This design was run with modified .lib files in place of the original ASAP7 PDK's. Gate delays, capacitances and power were changed (see the excerpt below), so these are not the results of the original ASAP7. The PDK's .lef, .gds and wire RC files are unchanged.

$ cat src/rtl/seq_ram_p.sv
// seq_ram_p: single-port synchronous RAM with valid/ready requests,
// configurable read latency, read-during-write mode and a clear engine.
module seq_ram_p #(
    parameter int DATA_W     = 8,
    parameter int ADDR_W     = 6,
    parameter int DEPTH      = 2**ADDR_W,
    parameter int RD_LATENCY = 1,
    parameter int RDW_MODE   = 0
) (
    input  logic              clk,
    input  logic              rst_n,
    input  logic              clr,
    input  logic              req_valid,
    output logic              req_ready,
    input  logic              wr,
    input  logic              rd,
    input  logic [ADDR_W-1:0] addr,
    input  logic [DATA_W-1:0] din,
    output logic [DATA_W-1:0] dout,
    output logic              rd_valid,
    output logic              clr_done
);

    typedef enum logic {
        CLEAR,
        IDLE
    } state_t;

    localparam logic [ADDR_W:0]   DEPTH_L = (ADDR_W+1)'(DEPTH);
    localparam logic [ADDR_W-1:0] LAST    = ADDR_W'(DEPTH - 1);
    localparam int                LAST_S  = RD_LATENCY - 1;

    state_t              state;
    logic [ADDR_W-1:0]   clr_cnt;
    logic [DATA_W-1:0]   mem [DEPTH];

    logic                acc;
    logic                in_range;
    logic                rd_go;
    logic                wr_go;
    logic [DATA_W-1:0]   rdata;

    logic [RD_LATENCY-1:0] pv;
    logic [DATA_W-1:0]     pd [RD_LATENCY];

    assign req_ready = (state == IDLE) && !clr;
    assign acc       = req_valid && req_ready;
    assign in_range  = {1'b0, addr} < DEPTH_L;
    assign rd_go     = acc && rd;
    assign wr_go     = acc && wr && in_range;

    // Out-of-range reads return zero; write-first forwards din.
    always_comb begin
        rdata = '0;
        if (in_range) begin
            if (wr && (RDW_MODE != 0))
                rdata = din;
            else
                rdata = mem[addr];
        end
    end

    always_ff @(posedge clk) begin
        if (state == CLEAR)
            mem[clr_cnt] <= '0;
        else if (wr_go)
            mem[addr] <= din;
    end

    always_ff @(posedge clk or negedge rst_n) begin
        if (!rst_n) begin
            state    <= CLEAR;
            clr_cnt  <= '0;
            clr_done <= 1'b0;
        end else begin
            clr_done <= 1'b0;
            unique case (state)
                CLEAR: begin
                    if (clr_cnt == LAST) begin
                        state    <= IDLE;
                        clr_cnt  <= '0;
                        clr_done <= 1'b1;
                    end else begin
                        clr_cnt <= clr_cnt + 1'b1;
                    end
                end
                IDLE: begin
                    if (clr) begin
                        state   <= CLEAR;
                        clr_cnt <= '0;
                    end
                end
                default: state <= CLEAR;
            endcase
        end
    end

    // Read pipeline runs independently of the clear engine.
    always_ff @(posedge clk or negedge rst_n) begin
        if (!rst_n) begin
            pv       <= '0;
            rd_valid <= 1'b0;
            dout     <= '0;
            for (int i = 0; i < RD_LATENCY; i++)
                pd[i] <= '0;
        end else begin
            pv[0] <= rd_go;
            if (rd_go)
                pd[0] <= rdata;
            for (int i = 1; i < RD_LATENCY; i++) begin
                pv[i] <= pv[i-1];
                pd[i] <= pd[i-1];
            end
            rd_valid <= pv[LAST_S];
            if (pv[LAST_S])
                dout <= pd[LAST_S];
        end
    end

endmodule

$ cat config.mk
export PLATFORM = asap7
export DESIGN_NAME = seq_ram_p
export DESIGN_NICKNAME = d
export VERILOG_FILES = /design/src/rtl/seq_ram_p.sv
export SDC_FILE = /design/constraint.sdc
export NUM_CORES = 1
export LEC_CHECK = 0
export BUFFER_PORTS_ARGS = -buffer_cell BUFx3_ASAP7_75t_R
export CAP_MARGIN = 20
export CORE_MARGIN = 2
export CORE_UTILIZATION = 50
export CORNER = WC
export CTS_CLUSTER_SIZE = 16
export DETAILED_ROUTE_END_ITERATION = 7
export PLACE_DENSITY = 0.68
export SETUP_SLACK_MARGIN = 15.0
export SLEW_MARGIN = 20
export SYNTH_ARGS = -nofsm -noshare
export SYNTH_HDL_FRONTEND = slang
export SYNTH_SLANG_ARGS = --single-unit
export WC_NLDM_LIB_FILES = /design/modified/asap7sc7p5t_AO_RVT_SS_nldm_211120.lib /design/modified/asap7sc7p5t_INVBUF_RVT_SS_nldm_220122.lib /design/modified/asap7sc7p5t_OA_RVT_SS_nldm_211120.lib /design/modified/asap7sc7p5t_SIMPLE_RVT_SS_nldm_211120.lib /design/modified/asap7sc7p5t_SEQ_RVT_SS_nldm_220123.lib
$ cat constraint.sdc
# times in ps, capacitances in fF
create_clock -name clk -period 560 [get_ports clk]
set_input_delay 112 -clock clk [delete_from_list [all_inputs] [get_ports clk]]
set_output_delay 112 -clock clk [all_outputs]
set_load 5 [all_outputs]
$ cat asap7_excerpts/config.mk
# From asap7/config.mk (excerpt)
# A value set with ?= is a default, which the design's own settings replace.
export DONT_USE_CELLS          = *x1p*_ASAP7* *xp*_ASAP7*
export DONT_USE_CELLS          += SDF* ICG*
export MIN_ROUTING_LAYER       ?= M2
export MIN_CLK_ROUTING_LAYER   ?= M4
export MAX_ROUTING_LAYER       ?= M7
$ cat asap7_excerpts/tech.lef
# From asap7/lef/asap7_tech_1x_201209.lef (excerpt)
LAYER M2
  TYPE ROUTING ;
  DIRECTION HORIZONTAL ;
  WIDTH 0.018 ;
  PITCH 0.045 0.036 ;
END M2
LAYER M3
  TYPE ROUTING ;
  DIRECTION VERTICAL ;
  PITCH 0.036 ;
  WIDTH 0.018 ;
END M3
LAYER M4
  TYPE ROUTING ;
  DIRECTION HORIZONTAL ;
  PITCH 0.048 ;
  WIDTH 0.024 ;
END M4
LAYER M5
  TYPE ROUTING ;
  DIRECTION VERTICAL ;
  PITCH 0.048 ;
  WIDTH 0.024 ;
END M5
LAYER M6
  TYPE ROUTING ;
  DIRECTION HORIZONTAL ;
  PITCH 0.064 ;
  WIDTH 0.032 ;
END M6
LAYER M7
  TYPE ROUTING ;
  DIRECTION VERTICAL ;
  PITCH 0.064 ;
  WIDTH 0.032 ;
  TYPE ROUTING ;
  DIRECTION VERTICAL ;
END M7
# From asap7/lef/asap7sc7p5t_28_R_1x_220121a.lef (excerpt)
SITE asap7sc7p5t
  CLASS CORE ;
  SIZE 0.054 BY 0.270 ;
END asap7sc7p5t
$ cat asap7_excerpts/setRC.tcl
# From asap7/setRC.tcl (excerpt)
# kohm/um and fF/um, for estimates until the routed wires are extracted.
set_layer_rc -layer M2 -resistance 4.62311E-02 -capacitance 1.84542E-01
set_layer_rc -layer M3 -resistance 3.63251E-02 -capacitance 1.53955E-01
set_layer_rc -layer M4 -resistance 2.03083E-02 -capacitance 1.89434E-01
set_layer_rc -layer M5 -resistance 1.93005E-02 -capacitance 1.71593E-01
set_layer_rc -layer M6 -resistance 1.18619E-02 -capacitance 1.76146E-01
set_layer_rc -layer M7 -resistance 1.25311E-02 -capacitance 1.47030E-01
set_wire_rc -signal -resistance 3.23151E-02 -capacitance 1.73323E-01
set_wire_rc -clock -resistance 5.13971E-02 -capacitance 1.44549E-01
$ cat asap7_excerpts/modified/cells.lib
/* modified .lib: these are not the original PDK's values */
/* Excerpt of the modified library that the flow read. Cells: for some kinds of gate, the type with
   the most instances after synthesis of the first run. It also covers part of the worst setup path
   after layout of the first run. Some of that path's arcs have their delay table, with only the
   index points near the path's slews and loads. The other tables are samples, cut to their first
   index points. Units and nominal conditions, the same in each file, are given once. Everything
   else is left out. */
/* /design/modified/asap7sc7p5t_AO_RVT_SS_nldm_211120.lib (modified) */
library (asap7sc7p5t_AO_RVT_SS_nldm_211120) {
  delay_model : table_lookup;
  capacitive_load_unit (1,ff);
  leakage_power_unit : "1pW";
  time_unit : "1ps";
  voltage_unit : "1V";
  nom_voltage : 0.63;
  lu_table_template (delay_template_7x7_x1) {
    variable_1 : input_net_transition;
    variable_2 : total_output_net_capacitance;
  }
  power_lut_template (power_template_7x7_x1) {
    variable_1 : input_transition_time;
    variable_2 : total_output_net_capacitance;
  }
  cell (AO21x1_ASAP7_75t_R) {
    area : 0.08748;
    leakage_power () {
      value : 1005.21;
    }
    pin (Y) {
      direction : output;
      function : "(A1 * A2) + (B)";
      max_capacitance : 46.08;
      timing () {
        related_pin : "A2";
        timing_sense : positive_unate;
        timing_type : combinational;
        cell_rise (delay_template_7x7_x1) {
          index_1 ("20, 40");
          index_2 ("5.76, 11.52");
          values ( \
            "58.8487, 93.5249", \
            "64.2355, 98.9369" \
          );
        }
      }
      internal_power () {
        related_pin : "B";
        when : "(!A1 * !A2)";
        rise_power (power_template_7x7_x1) {
          index_1 ("5, 10, 20");
          index_2 ("0.72, 1.44, 2.88");
          values ( \
            "0.108989, 0.112564, 0.115297", \
            "0.105832, 0.109546, 0.112536", \
            "0.100027, 0.103313, 0.107034" \
          );
        }
      }
    }
    pin (A1) {
      direction : input;
      capacitance : 0.581392;
      rise_capacitance : 0.581392;
      fall_capacitance : 0.572978;
    }
    pin (A2) {
      direction : input;
      capacitance : 0.596925;
      rise_capacitance : 0.596656;
      fall_capacitance : 0.596925;
    }
    pin (B) {
      direction : input;
      capacitance : 0.597929;
      rise_capacitance : 0.593635;
      fall_capacitance : 0.597929;
    }
  }
}
/* /design/modified/asap7sc7p5t_INVBUF_RVT_SS_nldm_220122.lib (modified) */
library (asap7sc7p5t_INVBUF_RVT_SS_nldm_211120) {
  lu_table_template (delay_template_7x7_x1) {
    variable_1 : input_net_transition;
    variable_2 : total_output_net_capacitance;
  }
  cell (BUFx2_ASAP7_75t_R) {
    area : 0.0729;
    leakage_power () {
      value : 678.924;
    }
    pin (Y) {
      direction : output;
      function : "A";
      max_capacitance : 92.16;
    }
    pin (A) {
      direction : input;
      capacitance : 0.4052;
      rise_capacitance : 0.4052;
      fall_capacitance : 0.4051;
    }
  }
  cell (BUFx6f_ASAP7_75t_R) {
    area : 0.1458;
    pin (Y) {
      direction : output;
      function : "A";
      max_capacitance : 184.32;
      timing () {
        related_pin : "A";
        timing_sense : positive_unate;
        timing_type : combinational;
        cell_rise (delay_template_7x7_x1) {
          index_1 ("80, 160");
          index_2 ("2.88, 5.76");
          values ( \
            "35.6687, 39.0065", \
            "46.794, 50.4036" \
          );
        }
      }
    }
    pin (A) {
      direction : input;
      capacitance : 0.895392;
      rise_capacitance : 0.895392;
      fall_capacitance : 0.894416;
    }
  }
  cell (INVx1_ASAP7_75t_R) {
    area : 0.04374;
    leakage_power () {
      value : 509.154;
    }
    pin (Y) {
      direction : output;
      function : "!A";
      max_capacitance : 46.08;
    }
    pin (A) {
      direction : input;
      capacitance : 0.4688;
      rise_capacitance : 0.4688;
      fall_capacitance : 0.468271;
    }
  }
  cell (INVx2_ASAP7_75t_R) {
    area : 0.05832;
    pin (Y) {
      direction : output;
      function : "!A";
      max_capacitance : 92.16;
      timing () {
        related_pin : "A";
        timing_sense : negative_unate;
        timing_type : combinational;
        cell_rise (delay_template_7x7_x1) {
          index_1 ("20, 40, 80");
          index_2 ("2.88, 5.76, 11.52");
          values ( \
            "17.6437, 26.0885, 42.7927", \
            "23.699, 32.9097, 49.5964", \
            "31.7142, 44.6839, 63.6419" \
          );
        }
      }
    }
    pin (A) {
      direction : input;
      capacitance : 0.898582;
      rise_capacitance : 0.898582;
      fall_capacitance : 0.897197;
    }
  }
}
/* /design/modified/asap7sc7p5t_OA_RVT_SS_nldm_211120.lib (modified) */
library (asap7sc7p5t_OA_RVT_SS_nldm_211120) {
  lu_table_template (delay_template_7x7_x1) {
    variable_1 : input_net_transition;
    variable_2 : total_output_net_capacitance;
  }
  cell (OA211x2_ASAP7_75t_R) {
    area : 0.11664;
    leakage_power () {
      value : 1077.47;
    }
    pin (Y) {
      direction : output;
      function : "(A1 * B * C) + (A2 * B * C)";
      max_capacitance : 92.16;
      timing () {
        related_pin : "A1";
        timing_sense : positive_unate;
        timing_type : combinational;
        cell_rise (delay_template_7x7_x1) {
          index_1 ("5, 10");
          index_2 ("1.44, 2.88, 5.76");
          values ( \
            "32.9155, 38.5918, 48.0935", \
            "34.1226, 39.785, 49.2982" \
          );
        }
      }
    }
    pin (A1) {
      direction : input;
      capacitance : 0.420842;
      rise_capacitance : 0.41855;
      fall_capacitance : 0.420842;
    }
    pin (A2) {
      direction : input;
      capacitance : 0.447705;
      rise_capacitance : 0.447705;
      fall_capacitance : 0.447286;
    }
    pin (B) {
      direction : input;
      capacitance : 0.339396;
      rise_capacitance : 0.339396;
      fall_capacitance : 0.33474;
    }
    pin (C) {
      direction : input;
      capacitance : 0.348895;
      rise_capacitance : 0.348895;
      fall_capacitance : 0.34249;
    }
  }
}
/* /design/modified/asap7sc7p5t_SIMPLE_RVT_SS_nldm_211120.lib (modified) */
library (asap7sc7p5t_SIMPLE_RVT_SS_nldm_211120) {
  lu_table_template (delay_template_7x7_x1) {
    variable_1 : input_net_transition;
    variable_2 : total_output_net_capacitance;
  }
  power_lut_template (power_template_7x7_x1) {
    variable_1 : input_transition_time;
    variable_2 : total_output_net_capacitance;
  }
  cell (AND2x2_ASAP7_75t_R) {
    area : 0.08748;
    pin (Y) {
      direction : output;
      function : "(A * B)";
      max_capacitance : 92.16;
      timing () {
        related_pin : "A";
        timing_sense : positive_unate;
        timing_type : combinational;
        cell_rise (delay_template_7x7_x1) {
          index_1 ("40, 80");
          index_2 ("1.44, 2.88");
          values ( \
            "33.8981, 38.9849", \
            "40.7483, 46.0651" \
          );
        }
      }
    }
    pin (A) {
      direction : input;
      capacitance : 0.393796;
      rise_capacitance : 0.393796;
      fall_capacitance : 0.384696;
    }
    pin (B) {
      direction : input;
      capacitance : 0.431541;
      rise_capacitance : 0.431101;
      fall_capacitance : 0.431541;
    }
  }
  cell (AND3x1_ASAP7_75t_R) {
    area : 0.08748;
    leakage_power () {
      value : 1010.23;
    }
    pin (Y) {
      direction : output;
      function : "(A * B * C)";
      max_capacitance : 46.08;
    }
    pin (A) {
      direction : input;
      capacitance : 0.482828;
      rise_capacitance : 0.4814;
      fall_capacitance : 0.482828;
    }
    pin (B) {
      direction : input;
      capacitance : 0.449797;
      rise_capacitance : 0.449797;
      fall_capacitance : 0.441746;
    }
    pin (C) {
      direction : input;
      capacitance : 0.449102;
      rise_capacitance : 0.449102;
      fall_capacitance : 0.439495;
    }
  }
  cell (NAND2x1_ASAP7_75t_R) {
    area : 0.08748;
    leakage_power () {
      value : 560.945;
    }
    pin (Y) {
      direction : output;
      function : "(!A) + (!B)";
      max_capacitance : 46.08;
      timing () {
        related_pin : "A";
        timing_sense : negative_unate;
        timing_type : combinational;
        cell_rise (delay_template_7x7_x1) {
          index_1 ("5, 10");
          index_2 ("0.72, 1.44, 2.88");
          values ( \
            "14.7943, 19.4853, 28.6698", \
            "16.4193, 21.1507, 30.3732" \
          );
        }
      }
    }
    pin (A) {
      direction : input;
      capacitance : 1.04514;
      rise_capacitance : 1.04514;
      fall_capacitance : 1.00843;
    }
    pin (B) {
      direction : input;
      capacitance : 1.04462;
      rise_capacitance : 1.04452;
      fall_capacitance : 1.04462;
    }
  }
  cell (NOR2x1_ASAP7_75t_R) {
    area : 0.08748;
    leakage_power () {
      value : 554.537;
    }
    pin (Y) {
      direction : output;
      function : "(!A * !B)";
      max_capacitance : 46.08;
      timing () {
        related_pin : "B";
        timing_sense : negative_unate;
        timing_type : combinational;
        cell_fall (delay_template_7x7_x1) {
          index_1 ("40, 80");
          index_2 ("0.72, 1.44, 2.88");
          values ( \
            "20.8037, 26.0597, 34.269", \
            "28.1728, 35.5729, 46.8385" \
          );
        }
      }
      internal_power () {
        related_pin : "B";
        rise_power (power_template_7x7_x1) {
          index_1 ("5, 10, 20");
          index_2 ("0.72, 1.44");
          values ( \
            "0.241735, 0.245253", \
            "0.235254, 0.239474", \
            "0.230025, 0.233458" \
          );
        }
      }
    }
    pin (A) {
      direction : input;
      capacitance : 0.82738;
      rise_capacitance : 0.803521;
      fall_capacitance : 0.82738;
    }
    pin (B) {
      direction : input;
      capacitance : 0.840976;
      rise_capacitance : 0.840976;
      fall_capacitance : 0.839459;
    }
  }
  cell (OR2x2_ASAP7_75t_R) {
    area : 0.08748;
    leakage_power () {
      value : 1143.66;
    }
    pin (Y) {
      direction : output;
      function : "(A) + (B)";
      max_capacitance : 92.16;
    }
    pin (A) {
      direction : input;
      capacitance : 0.473034;
      rise_capacitance : 0.464643;
      fall_capacitance : 0.473034;
    }
    pin (B) {
      direction : input;
      capacitance : 0.486821;
      rise_capacitance : 0.486821;
      fall_capacitance : 0.485815;
    }
  }
  cell (OR2x6_ASAP7_75t_R) {
    area : 0.17496;
    pin (Y) {
      direction : output;
      function : "(A) + (B)";
      max_capacitance : 184.32;
      timing () {
        related_pin : "A";
        timing_sense : positive_unate;
        timing_type : combinational;
        cell_fall (delay_template_7x7_x1) {
          index_1 ("40, 80, 160");
          index_2 ("5.76, 11.52, 23.04");
          values ( \
            "49.4024, 55.8419, 66.4636", \
            "59.9472, 66.4479, 77.091", \
            "74.2157, 80.9906, 92.08" \
          );
        }
      }
    }
    pin (A) {
      direction : input;
      capacitance : 0.949366;
      rise_capacitance : 0.949366;
      fall_capacitance : 0.948624;
    }
    pin (B) {
      direction : input;
      capacitance : 0.935059;
      rise_capacitance : 0.919841;
      fall_capacitance : 0.935059;
    }
  }
  cell (TIEHIx1_ASAP7_75t_R) {
    area : 0.04374;
    leakage_power () {
      value : 0.710968;
    }
    pin (H) {
      direction : output;
      function : "1";
    }
  }
  cell (XNOR2x2_ASAP7_75t_R) {
    area : 0.16038;
    leakage_power () {
      value : 1147.99;
    }
    pin (Y) {
      direction : output;
      function : "(A * B) + (!A * !B)";
      max_capacitance : 92.16;
      timing () {
        related_pin : "A";
        timing_sense : positive_unate;
        timing_type : combinational;
        when : "B";
        cell_rise (delay_template_7x7_x1) {
          index_1 ("5, 10");
          index_2 ("1.44, 2.88");
          values ( \
            "18.0465, 21.377", \
            "18.7954, 22.1271" \
          );
        }
      }
    }
    pin (A) {
      direction : input;
      capacitance : 0.748819;
      rise_capacitance : 0.748143;
      fall_capacitance : 0.748819;
    }
    pin (B) {
      direction : input;
      capacitance : 0.712797;
      rise_capacitance : 0.712797;
      fall_capacitance : 0.642128;
    }
  }
}
/* /design/modified/asap7sc7p5t_SEQ_RVT_SS_nldm_220123.lib (modified) */
library (asap7sc7p5t_SEQ_RVT_SS_nldm_220123) {
  lu_table_template (delay_template_7x7) {
    variable_1 : input_net_transition;
    variable_2 : total_output_net_capacitance;
  }
  power_lut_template (passive_power_template_7x1) {
    variable_1 : input_transition_time;
  }
  cell (DFFASRHQNx1_ASAP7_75t_R) {
    area : 0.37908;
    pin (QN) {
      direction : output;
      function : "IQN";
      max_capacitance : 46.08;
      timing () {
        related_pin : "CLK";
        timing_sense : non_unate;
        timing_type : rising_edge;
        cell_fall (delay_template_7x7) {
          index_1 ("10, 20");
          index_2 ("0.72, 1.44, 2.88, 5.76");
          values ( \
            "76.425, 85.143, 98.3475, 117.446", \
            "79.8675, 88.5636, 101.773, 120.88" \
          );
        }
      }
    }
    pin (CLK) {
      direction : input;
      capacitance : 0.455681;
      rise_capacitance : 0.455681;
      fall_capacitance : 0.455066;
    }
    pin (D) {
      direction : input;
      capacitance : 0.554202;
      rise_capacitance : 0.554202;
      fall_capacitance : 0.547778;
    }
    pin (RESETN) {
      direction : input;
      capacitance : 0.739226;
      rise_capacitance : 0.739226;
      fall_capacitance : 0.736119;
    }
    pin (SETN) {
      direction : input;
      capacitance : 1.07773;
      rise_capacitance : 1.07773;
      fall_capacitance : 1.0772;
    }
    ff (IQN,IQNN) {
      clear : "!SETN";
      clocked_on : "CLK";
      next_state : "!D";
      preset : "!RESETN";
    }
  }
  cell (DFFHQNx1_ASAP7_75t_R) {
    area : 0.2916;
    leakage_power () {
      value : 2455.63;
    }
    pin (QN) {
      direction : output;
      function : "IQN";
      max_capacitance : 46.08;
    }
    pin (CLK) {
      direction : input;
      capacitance : 0.46897;
      rise_capacitance : 0.468895;
      fall_capacitance : 0.46897;
      internal_power () {
        when : "(!D * !QN)";
        fall_power (passive_power_template_7x1) {
          index_1 ("5, 10, 20");
          values ( \
            "0.500945, 0.498611, 0.494063" \
          );
        }
      }
    }
    pin (D) {
      direction : input;
      capacitance : 0.550962;
      rise_capacitance : 0.550962;
      fall_capacitance : 0.54459;
    }
    ff (IQN,IQNN) {
      clocked_on : "CLK";
      next_state : "!D";
    }
  }
}
# results with the modified .lib
Cells and area after synthesis of the first run, for the excerpt's cell types --
Instances and area:
- NOR2x1 | number 516, area of all instances 45.140 µm²
- AO21x1 | number 515, area of all instances 45.052 µm²
- DFFHQNx1 | number 512, area of all instances 149.299 µm²
- INVx1 | number 180, area of all instances 7.873 µm²
- OA211x2 | number 178, area of all instances 20.762 µm²
- NAND2x1 | number 174, area of all instances 15.222 µm²
- BUFx2 | number 162, area of all instances 11.810 µm²
- OR2x2 | number 96, area of all instances 8.398 µm²
- AND3x1 | number 75, area of all instances 6.561 µm²
- BUFx6f | number 39, area of all instances 5.686 µm²
- DFFASRHQNx1 | number 26, area of all instances 9.856 µm²
- AND2x2 | number 16, area of all instances 1.400 µm²
- XNOR2x2 | number 2, area of all instances 0.321 µm²
- INVx2 | number 2, area of all instances 0.117 µm²
- OR2x6 | number 1, area of all instances 0.175 µm²
- TIEHIx1 | number 1, area of all instances 0.044 µm²
- other types (21) | number 416, area of all instances 53.334 µm²
- total | number 2911, area of all instances 381.048 µm²

Worst setup path after layout of the first run, arc by arc --
Loads are pin plus wire capacitance. Wire resistance can move a delay away from a plain table lookup.
Start of the path: path type register to register, launch clock arrival 105.4 ps
Arc by arc:
- DFFASRHQNx1 | pins CLK to QN, edge in and out rise to fall, input wire delay 0.0 ps, slew at the input 17.4 ps, load 2.05 fF, cell delay 93.1 ps, arrival at the output 198.5 ps
- OR2x6 | pins A to Y, edge in and out fall to fall, input wire delay 0.3 ps, slew at the input 48.6 ps, load 7.30 fF, cell delay 53.0 ps, arrival at the output 251.9 ps
- INVx2 | pins A to Y, edge in and out fall to rise, input wire delay 0.9 ps, slew at the input 25.2 ps, load 6.51 fF, cell delay 29.5 ps, arrival at the output 282.3 ps
- AND2x2 | pins A to Y, edge in and out rise to rise, input wire delay 0.2 ps, slew at the input 47.6 ps, load 1.73 fF, cell delay 36.2 ps, arrival at the output 318.7 ps
- AO21x1 | pins A2 to Y, edge in and out rise to rise, input wire delay 0.1 ps, slew at the input 20.0 ps, load 10.03 fF, cell delay 83.5 ps, arrival at the output 402.3 ps
- BUFx6f | pins A to Y, edge in and out rise to rise, input wire delay 2.3 ps, slew at the input 145.9 ps, load 5.40 fF, cell delay 47.4 ps, arrival at the output 452.1 ps
- AND3x1 | pins B to Y, edge in and out rise to rise, input wire delay 1.9 ps, slew at the input 21.5 ps, load 0.56 fF, cell delay 33.1 ps, arrival at the output 487.0 ps
- BUFx3 | pins A to Y, edge in and out rise to rise, input wire delay 0.0 ps, slew at the input 19.8 ps, load 14.10 fF, cell delay 45.2 ps, arrival at the output 532.3 ps
- NOR2x1 | pins B to Y, edge in and out rise to fall, input wire delay 5.2 ps, slew at the input 67.7 ps, load 0.67 fF, cell delay 25.5 ps, arrival at the output 563.0 ps
- AO21x1 | pins B to Y, edge in and out fall to fall, input wire delay 0.1 ps, slew at the input 23.9 ps, load 0.81 fF, cell delay 34.2 ps, arrival at the output 597.2 ps
At the end point: data arrival time 597.3 ps, required time 652.3 ps, path slack 55.0 ps

# results with the modified .lib
==> out/results.ini, run 1 <==
[cts]
cts_made_buffers = 40
numClockSinks = 538
htree_levels = 2
clock-root-buffer = BUFx8
cts_resized = 0
cts-hold-fix-buffers = 0
clock_latency_ps = 108
cts_tree = built
post-cts-setup-buffer-count = 0
cts.reportedPaths.clkPinSlew_ps = 17
cts_max_path_buffers = 3

[placed_design]
dpl_cell_area_um2 = 375
place_ws_ps = 32.3
hpwl_mm = 5.18
gp_congestion = 0.575
place.port_buffers = 30

[finish]
area_delta_synth_final_pct = 1.96
layout_commonest_cell = NOR2x1
n_antenna_cell = 0
nets = 2853
seq_area_um2 = 159
final_area_um2 = 389
drive_gt1_frac = 0.222
final.fill_count = 3576
multi_input_area_um2 = 182
final_cell_mix = NOR2x1, AO21x1, DFFHQNx1

[floorplanning]
start_util = 0.507
fp.dieArea_um2 = 999
die_y_um = 31.6
rows = 101
coreArea_um2 = 751
die_w_um = 31.6
ioPinCount = 31

[synth]
synthCells = 2911
yosysTopAreaCellShare = 0.392
ys_types = 37
syn_avg_cell_area_um2 = 0.131
synth-seq-area-share = 0.418
synth-seq-cells = 538
yosysWarnings = 1
synth_area_um2 = 381
synth_area_leaders = DFFHQNx1, NOR2x1, AO21x1
synth.largest_area_cell = DFFHQNx1

[timing]
period_needed_ps = 505
post-route-period-util = 0.902
tns_ps = 0
slew_violations = 0
worst_slack_ps = 55.0
hold_violations = 0
slew_headroom = 0.451
finClkSkew_ps = 10.4
rsz0062_at_grt = false
worst_slew_pin_slew_ps = 176
setup_violations = 0
max_freq_ghz = 1.98

[detailed_routing]
wirelength_mm = 8.10
viasPerCell = 8.02
wire_per_inst_um = 2.61
drtPass1Iterations = 4
vias = 24800
initialDrtViolationCount = 733
drc = 0
ant_nets = 0

[grt]
grt_pass1_vias = 21700
grt_usage = 0.0946
grt_pass1_wl_mm = 12.2
gr-total-overflow = 0
grt_max_degree = 66

[power_and_ir_drop]
p_leak_nw = 2640
switchingPower_w = 0.00118
ir_drop_mv = 4.60
p_int_w = 0.00353
clockPowerShare = 0.183
power.total_w = 0.00471
p_sw_frac = 0.250
seqPwrFrac = 0.463
combPwrFrac = 0.354
p_per_area_mw_per_mm2 = 12100

[worst_setup_path]
required_ps = 652
path_class = flop to flop
end_kind = flop
crit_fanout = 16
worst_ep_arrival_time_ps = 597
start_kind = flop

[outcome]
status = finished clean

[min_path]
hold_class = primary input to asynchronous set/reset pin

[job]
maxCapViolations = 0

## worst max-delay path, stage by stage (launching register included)
cell and delay [ps]:
DFFASRHQNx1 93, OR2x6 53, INVx2 30, AND2x2 36, AO21x1 84, BUFx6f 47, AND3x1 33, BUFx3 45
NOR2x1 25, AO21x1 34
## cell families after synthesis
logic type / after synthesis / share of synthesized area
buffers and inverters: 490 / 0.105
other: 1 / 0.000115
AO/OA/AOI/OAI: 955 / 0.262
AND/OR/NAND/NOR: 925 / 0.214
XOR/XNOR: 2 / 0.000842
flip-flops: 538 / 0.418
## power by group through the flow
stage	logic (W)	clock network [W]	registers, W
after floorplan	0.00156	0	0.00217
after global placement	0.00164	0	0.00220
after detailed placement	0.00165	0	0.00221
after CTS	0.00166	0.000867	0.00218
after global routing	0.00173	0.000894	0.00221
final	0.00167	0.000863	0.00218
## metal layers
metal	part of all wire	wire length, µm	track usage	up-vias
M7	0	0	0	-
M6	0	0	0	0
M5	0.021	168	0.0153	2
M4	0.10	828	0.0193	135
M3	0.47	3790	0.186	1480
M2	0.41	3310	0.240	13700
M1	-	-	-	9502
## cells in the mapped netlist (all sizes together)
| cell type | number |
|---|---|
| AND4 | 4 |
| OA22 | 9 |
| OA221 | 14 |
| OR2 | 97 |
| NOR2 | 516 |
| AO22 | 1 |
| OA222 | 4 |
| OA21 | 65 |
| TIEHI | 1 |
| AND2 | 16 |
| AOI211 | 13 |
| OAI21 | 82 |
| INV | 182 |
| AO21 | 535 |
| NAND3 | 1 |
| AO31 | 6 |
| AND3 | 75 |
| OR3 | 28 |
| BUF | 308 |
| AO221 | 40 |
| AOI21 | 1 |
| OA211 | 178 |
| NAND2 | 174 |
| DFFASRHQN | 26 |
| OR4 | 14 |
| DFFHQN | 512 |
| XNOR2 | 2 |
| AOI22 | 3 |
| AO32 | 4 |
## sequential cells by signal, summed over array words and instances, names as in the netlist
signal / count
mem: 512
dout: 8
pd: 8
clr_cnt: 6
clr_done: 1
pv: 1
rd_valid: 1
state: 1
## layout make-up
class | instances | area share
multi-input combinational | 1882 | 0.468
sequential | 538 | 0.410
timing repair buffer | 163 | 0.0448
clock buffer | 48 | 0.0337
inverter | 182 | 0.0207
tap | 253 | 0.0190
tie | 26 | 0.00293
clock inverter | 5 | 0.00169
## metrics by stage
step                      utilization  instances  hold WS [ps]
after floorplan                     -       2936          85.7
after global placement          0.499       3044          94.1
after detailed placement        0.499       3044          95.1
after CTS                       0.517       3097          13.2
after global routing            0.517       3097          9.71
final                           0.517       3097          15.7
## worst paths after layout
kind	start	endpoint	slack (ps)	depth (start not counted)
max in group asynchronous	rst_n	pd[7]	501	1
min in group clk	clr	clr_cnt[1]	45	3
min reg2reg	dout[7]	dout[7]	95	2
max	state	mem[7][3]	55	9
max reg2reg	state	mem[7][3]	55	9
min	rst_n	rd_valid	16	1
Power figures use the tool's default switching activity.
==> run 2: changes to the inputs <==
--- a/config.mk
+++ b/config.mk
@@ -5,6 +5,7 @@
 export SDC_FILE = /design/constraint.sdc
 export NUM_CORES = 1
 export LEC_CHECK = 0
+export ABC_AREA = 1
 export BUFFER_PORTS_ARGS = -buffer_cell BUFx3_ASAP7_75t_R
 export CAP_MARGIN = 20
 export CORE_MARGIN = 2
# results with the modified .lib
==> run 2 against run 1 <==
Count of clock-buffer cells in the layout grew 6. Largest power group unchanged. Worst hold slack got worse by 2.6 ps. Clock power rose by 12%. Setup slack got worse by 21 ps. Via count is 21% higher. Clock skew grew 0.41 ps. Combinational power is 44% lower. Sequential power shrank 51%. Critical path type unchanged. Fmax fell by 4.0%. Critical path depth rose by 2.
==> out/results.ini, run 2 <==
[timing]
slew_violations = 0
finClkSkew_ps = 10.8
hold_violations = 0
period_needed_ps = 526
max_freq_ghz = 1.90
worst_slack_ps = 33.7
tns_ps = 0
slew_headroom = 0.356
fin_hold_ws_ps = 13.2
worst_slew_pin_slew_ps = 206
rsz0062_at_grt = false
setup_violations = 0
post-route-period-util = 0.940

[detailed_routing]
viasPerCell = 7.98
vias = 30100
ant_nets = 0
drc = 0
wire_per_inst_um = 2.71
drtPass1Iterations = 5
wl_m2_mm = 3.92
m4WireLength_mm = 1.01
initialDrtViolationCount = 450
wirelength_mm = 10.2
wl_m3_mm = 5.15

[synth]
async_flop_share = 0.0483
synth.most_common_cell = OAI21x1
synth-seq-area-share = 0.359
yosysTopAreaCellShare = 0.365
synthTopCellsByCount = OAI21x1, INVx1, DFFHQNx1
syn_avg_cell_area_um2 = 0.126
synth_area_um2 = 443
synthCells = 3505
ys_types = 32
synth-seq-cells = 538
synth.largest_area_cell = OAI21x1
synth_flop_cell = DFFHQNx1
synth_area_leaders = OAI21x1, DFFHQNx1, NOR2x1
yosysWarnings = 1

[floorplanning]
rows = 109
die_y_um = 33.8
ioPinCount = 31
die_w_um = 33.8
fp.dieArea_mm2 = 0.00114
coreArea_um2 = 874
start_util = 0.507

[cts]
clock-root-buffer = BUFx8
post-cts-setup-buffer-count = 0
htree_levels = 2
cts_max_path_buffers = 3
clock_latency_ps = 111
cts_resized = 0
cts_made_buffers = 41
numClockSinks = 538
cts_tree = built
cts-hold-fix-buffers = 0
cts.reportedPaths.clkPinSlew_ps = 17

[grt]
grt_pass1_wl_mm = 15.5
gr-total-overflow = 0
grt_usage = 0.106
grt_max_degree = 65
grt_pass1_vias = 27000

[finish]
regMostFlops = mem
final_area_um2 = 466
area_delta_synth_final_pct = 5.18
layout_commonest_cell = OAI21x1
seq_area_um2 = 159
n_antenna_cell = 0
multi_input_area_um2 = 236
nets = 3493
final.fill_count = 4404
final_cell_mix = OAI21x1, INVx1, DFFHQNx1
largest_reg_flops = 512
largestRegisters = mem: 512 flops, dout: 8 flops, pd: 8 flops
final_util = 0.533
drive_gt1_frac = 0.110

[worst_setup_path]
ff2ff_path_depth = 11
start_kind = flop
path_class = flop to flop
end_kind = flop
endpoint = mem[3][5]
required_ps = 638
rr_endpoint = mem[3][5]
crit_fanout = 24
reg2reg_slack_ps = 34
startpoint = state
worst_ep_arrival_time_ps = 604
r2r-start = state

[power_and_ir_drop]
p_per_area_mw_per_mm2 = 6360
ir_drop_mv = 5.00
p_leak_nw = 3140

[placed_design]
place_ws_ps = 19.1
dpl_cell_area_um2 = 450
gp_congestion = 0.569
hpwl_mm = 6.91
place.port_buffers = 30

[min_path]
hold_class = primary input to asynchronous set/reset pin

[job]
maxCapViolations = 0

[outcome]
status = finished clean

[run 2: metal layers]
metal,global-route usage,share of wire
M4,0.0199,0.099
M6,0,0
M7,0,0
M3,0.222,0.50
M5,0.0126,0.014
M2,0.258,0.38
[run 2: through the flow]
stage          power, W  instances
3_5_place_dp    0.00202       3703
5_1_grt         0.00302       3767
6_report        0.00296       3767
3_3_place_gp    0.00201       3701
4_1_cts         0.00296       3767
2_1_floorplan   0.00186       3530
[run 2: cell type report]
type,instances,area share
clock buffers,54,0.0322
well taps,273,0.0171
inverters,583,0.0560
flip-flops and latches,538,0.342
tie cells,26,0.00244
clock inverters,10,0.00203
multi-input cells,2109,0.506
repair buffers,174,0.0424
[run 2: cell families after synthesis]
family	Yosys count	synth area share
flip-flops	538	0.359
AO/OA/AOI/OAI	1601	0.421
buffers and inverters	857	0.108
XOR/XNOR	1	0.000362
AND/OR/NAND/NOR	507	0.111
other	1	0.0000988
[run 2: worst min path at each step]
stage,from,end,cells after the start
after CTS,rst_n,rd_valid,1
after floorplan,mem[11][5],mem[11][5],3
after global routing,rst_n,rd_valid,1
final,rst_n,rd_valid,1
after detailed placement,mem[19][2],mem[19][2],3
after global placement,mem[43][7],mem[43][7],3
[run 2: worst max-delay path, cell delays in order, from the launching register on]
cell and delay (ps):
DFFASRHQNx1 97, NOR2x2 22, AND3x1 52, BUFx3 39, AOI21x1 19, BUFx3 35, INVx2 19, NOR2x1 38
NAND2x2 58, BUFx6f 49, OAI21x1 26, OAI21x1 13
[run 2: power by group]
group,internal [W],leakage [nW],switching (W)
clock network,0.000639,124,0.000329
logic,0.000288,1960,0.000641
registers,0.00105,1050,0.0000162
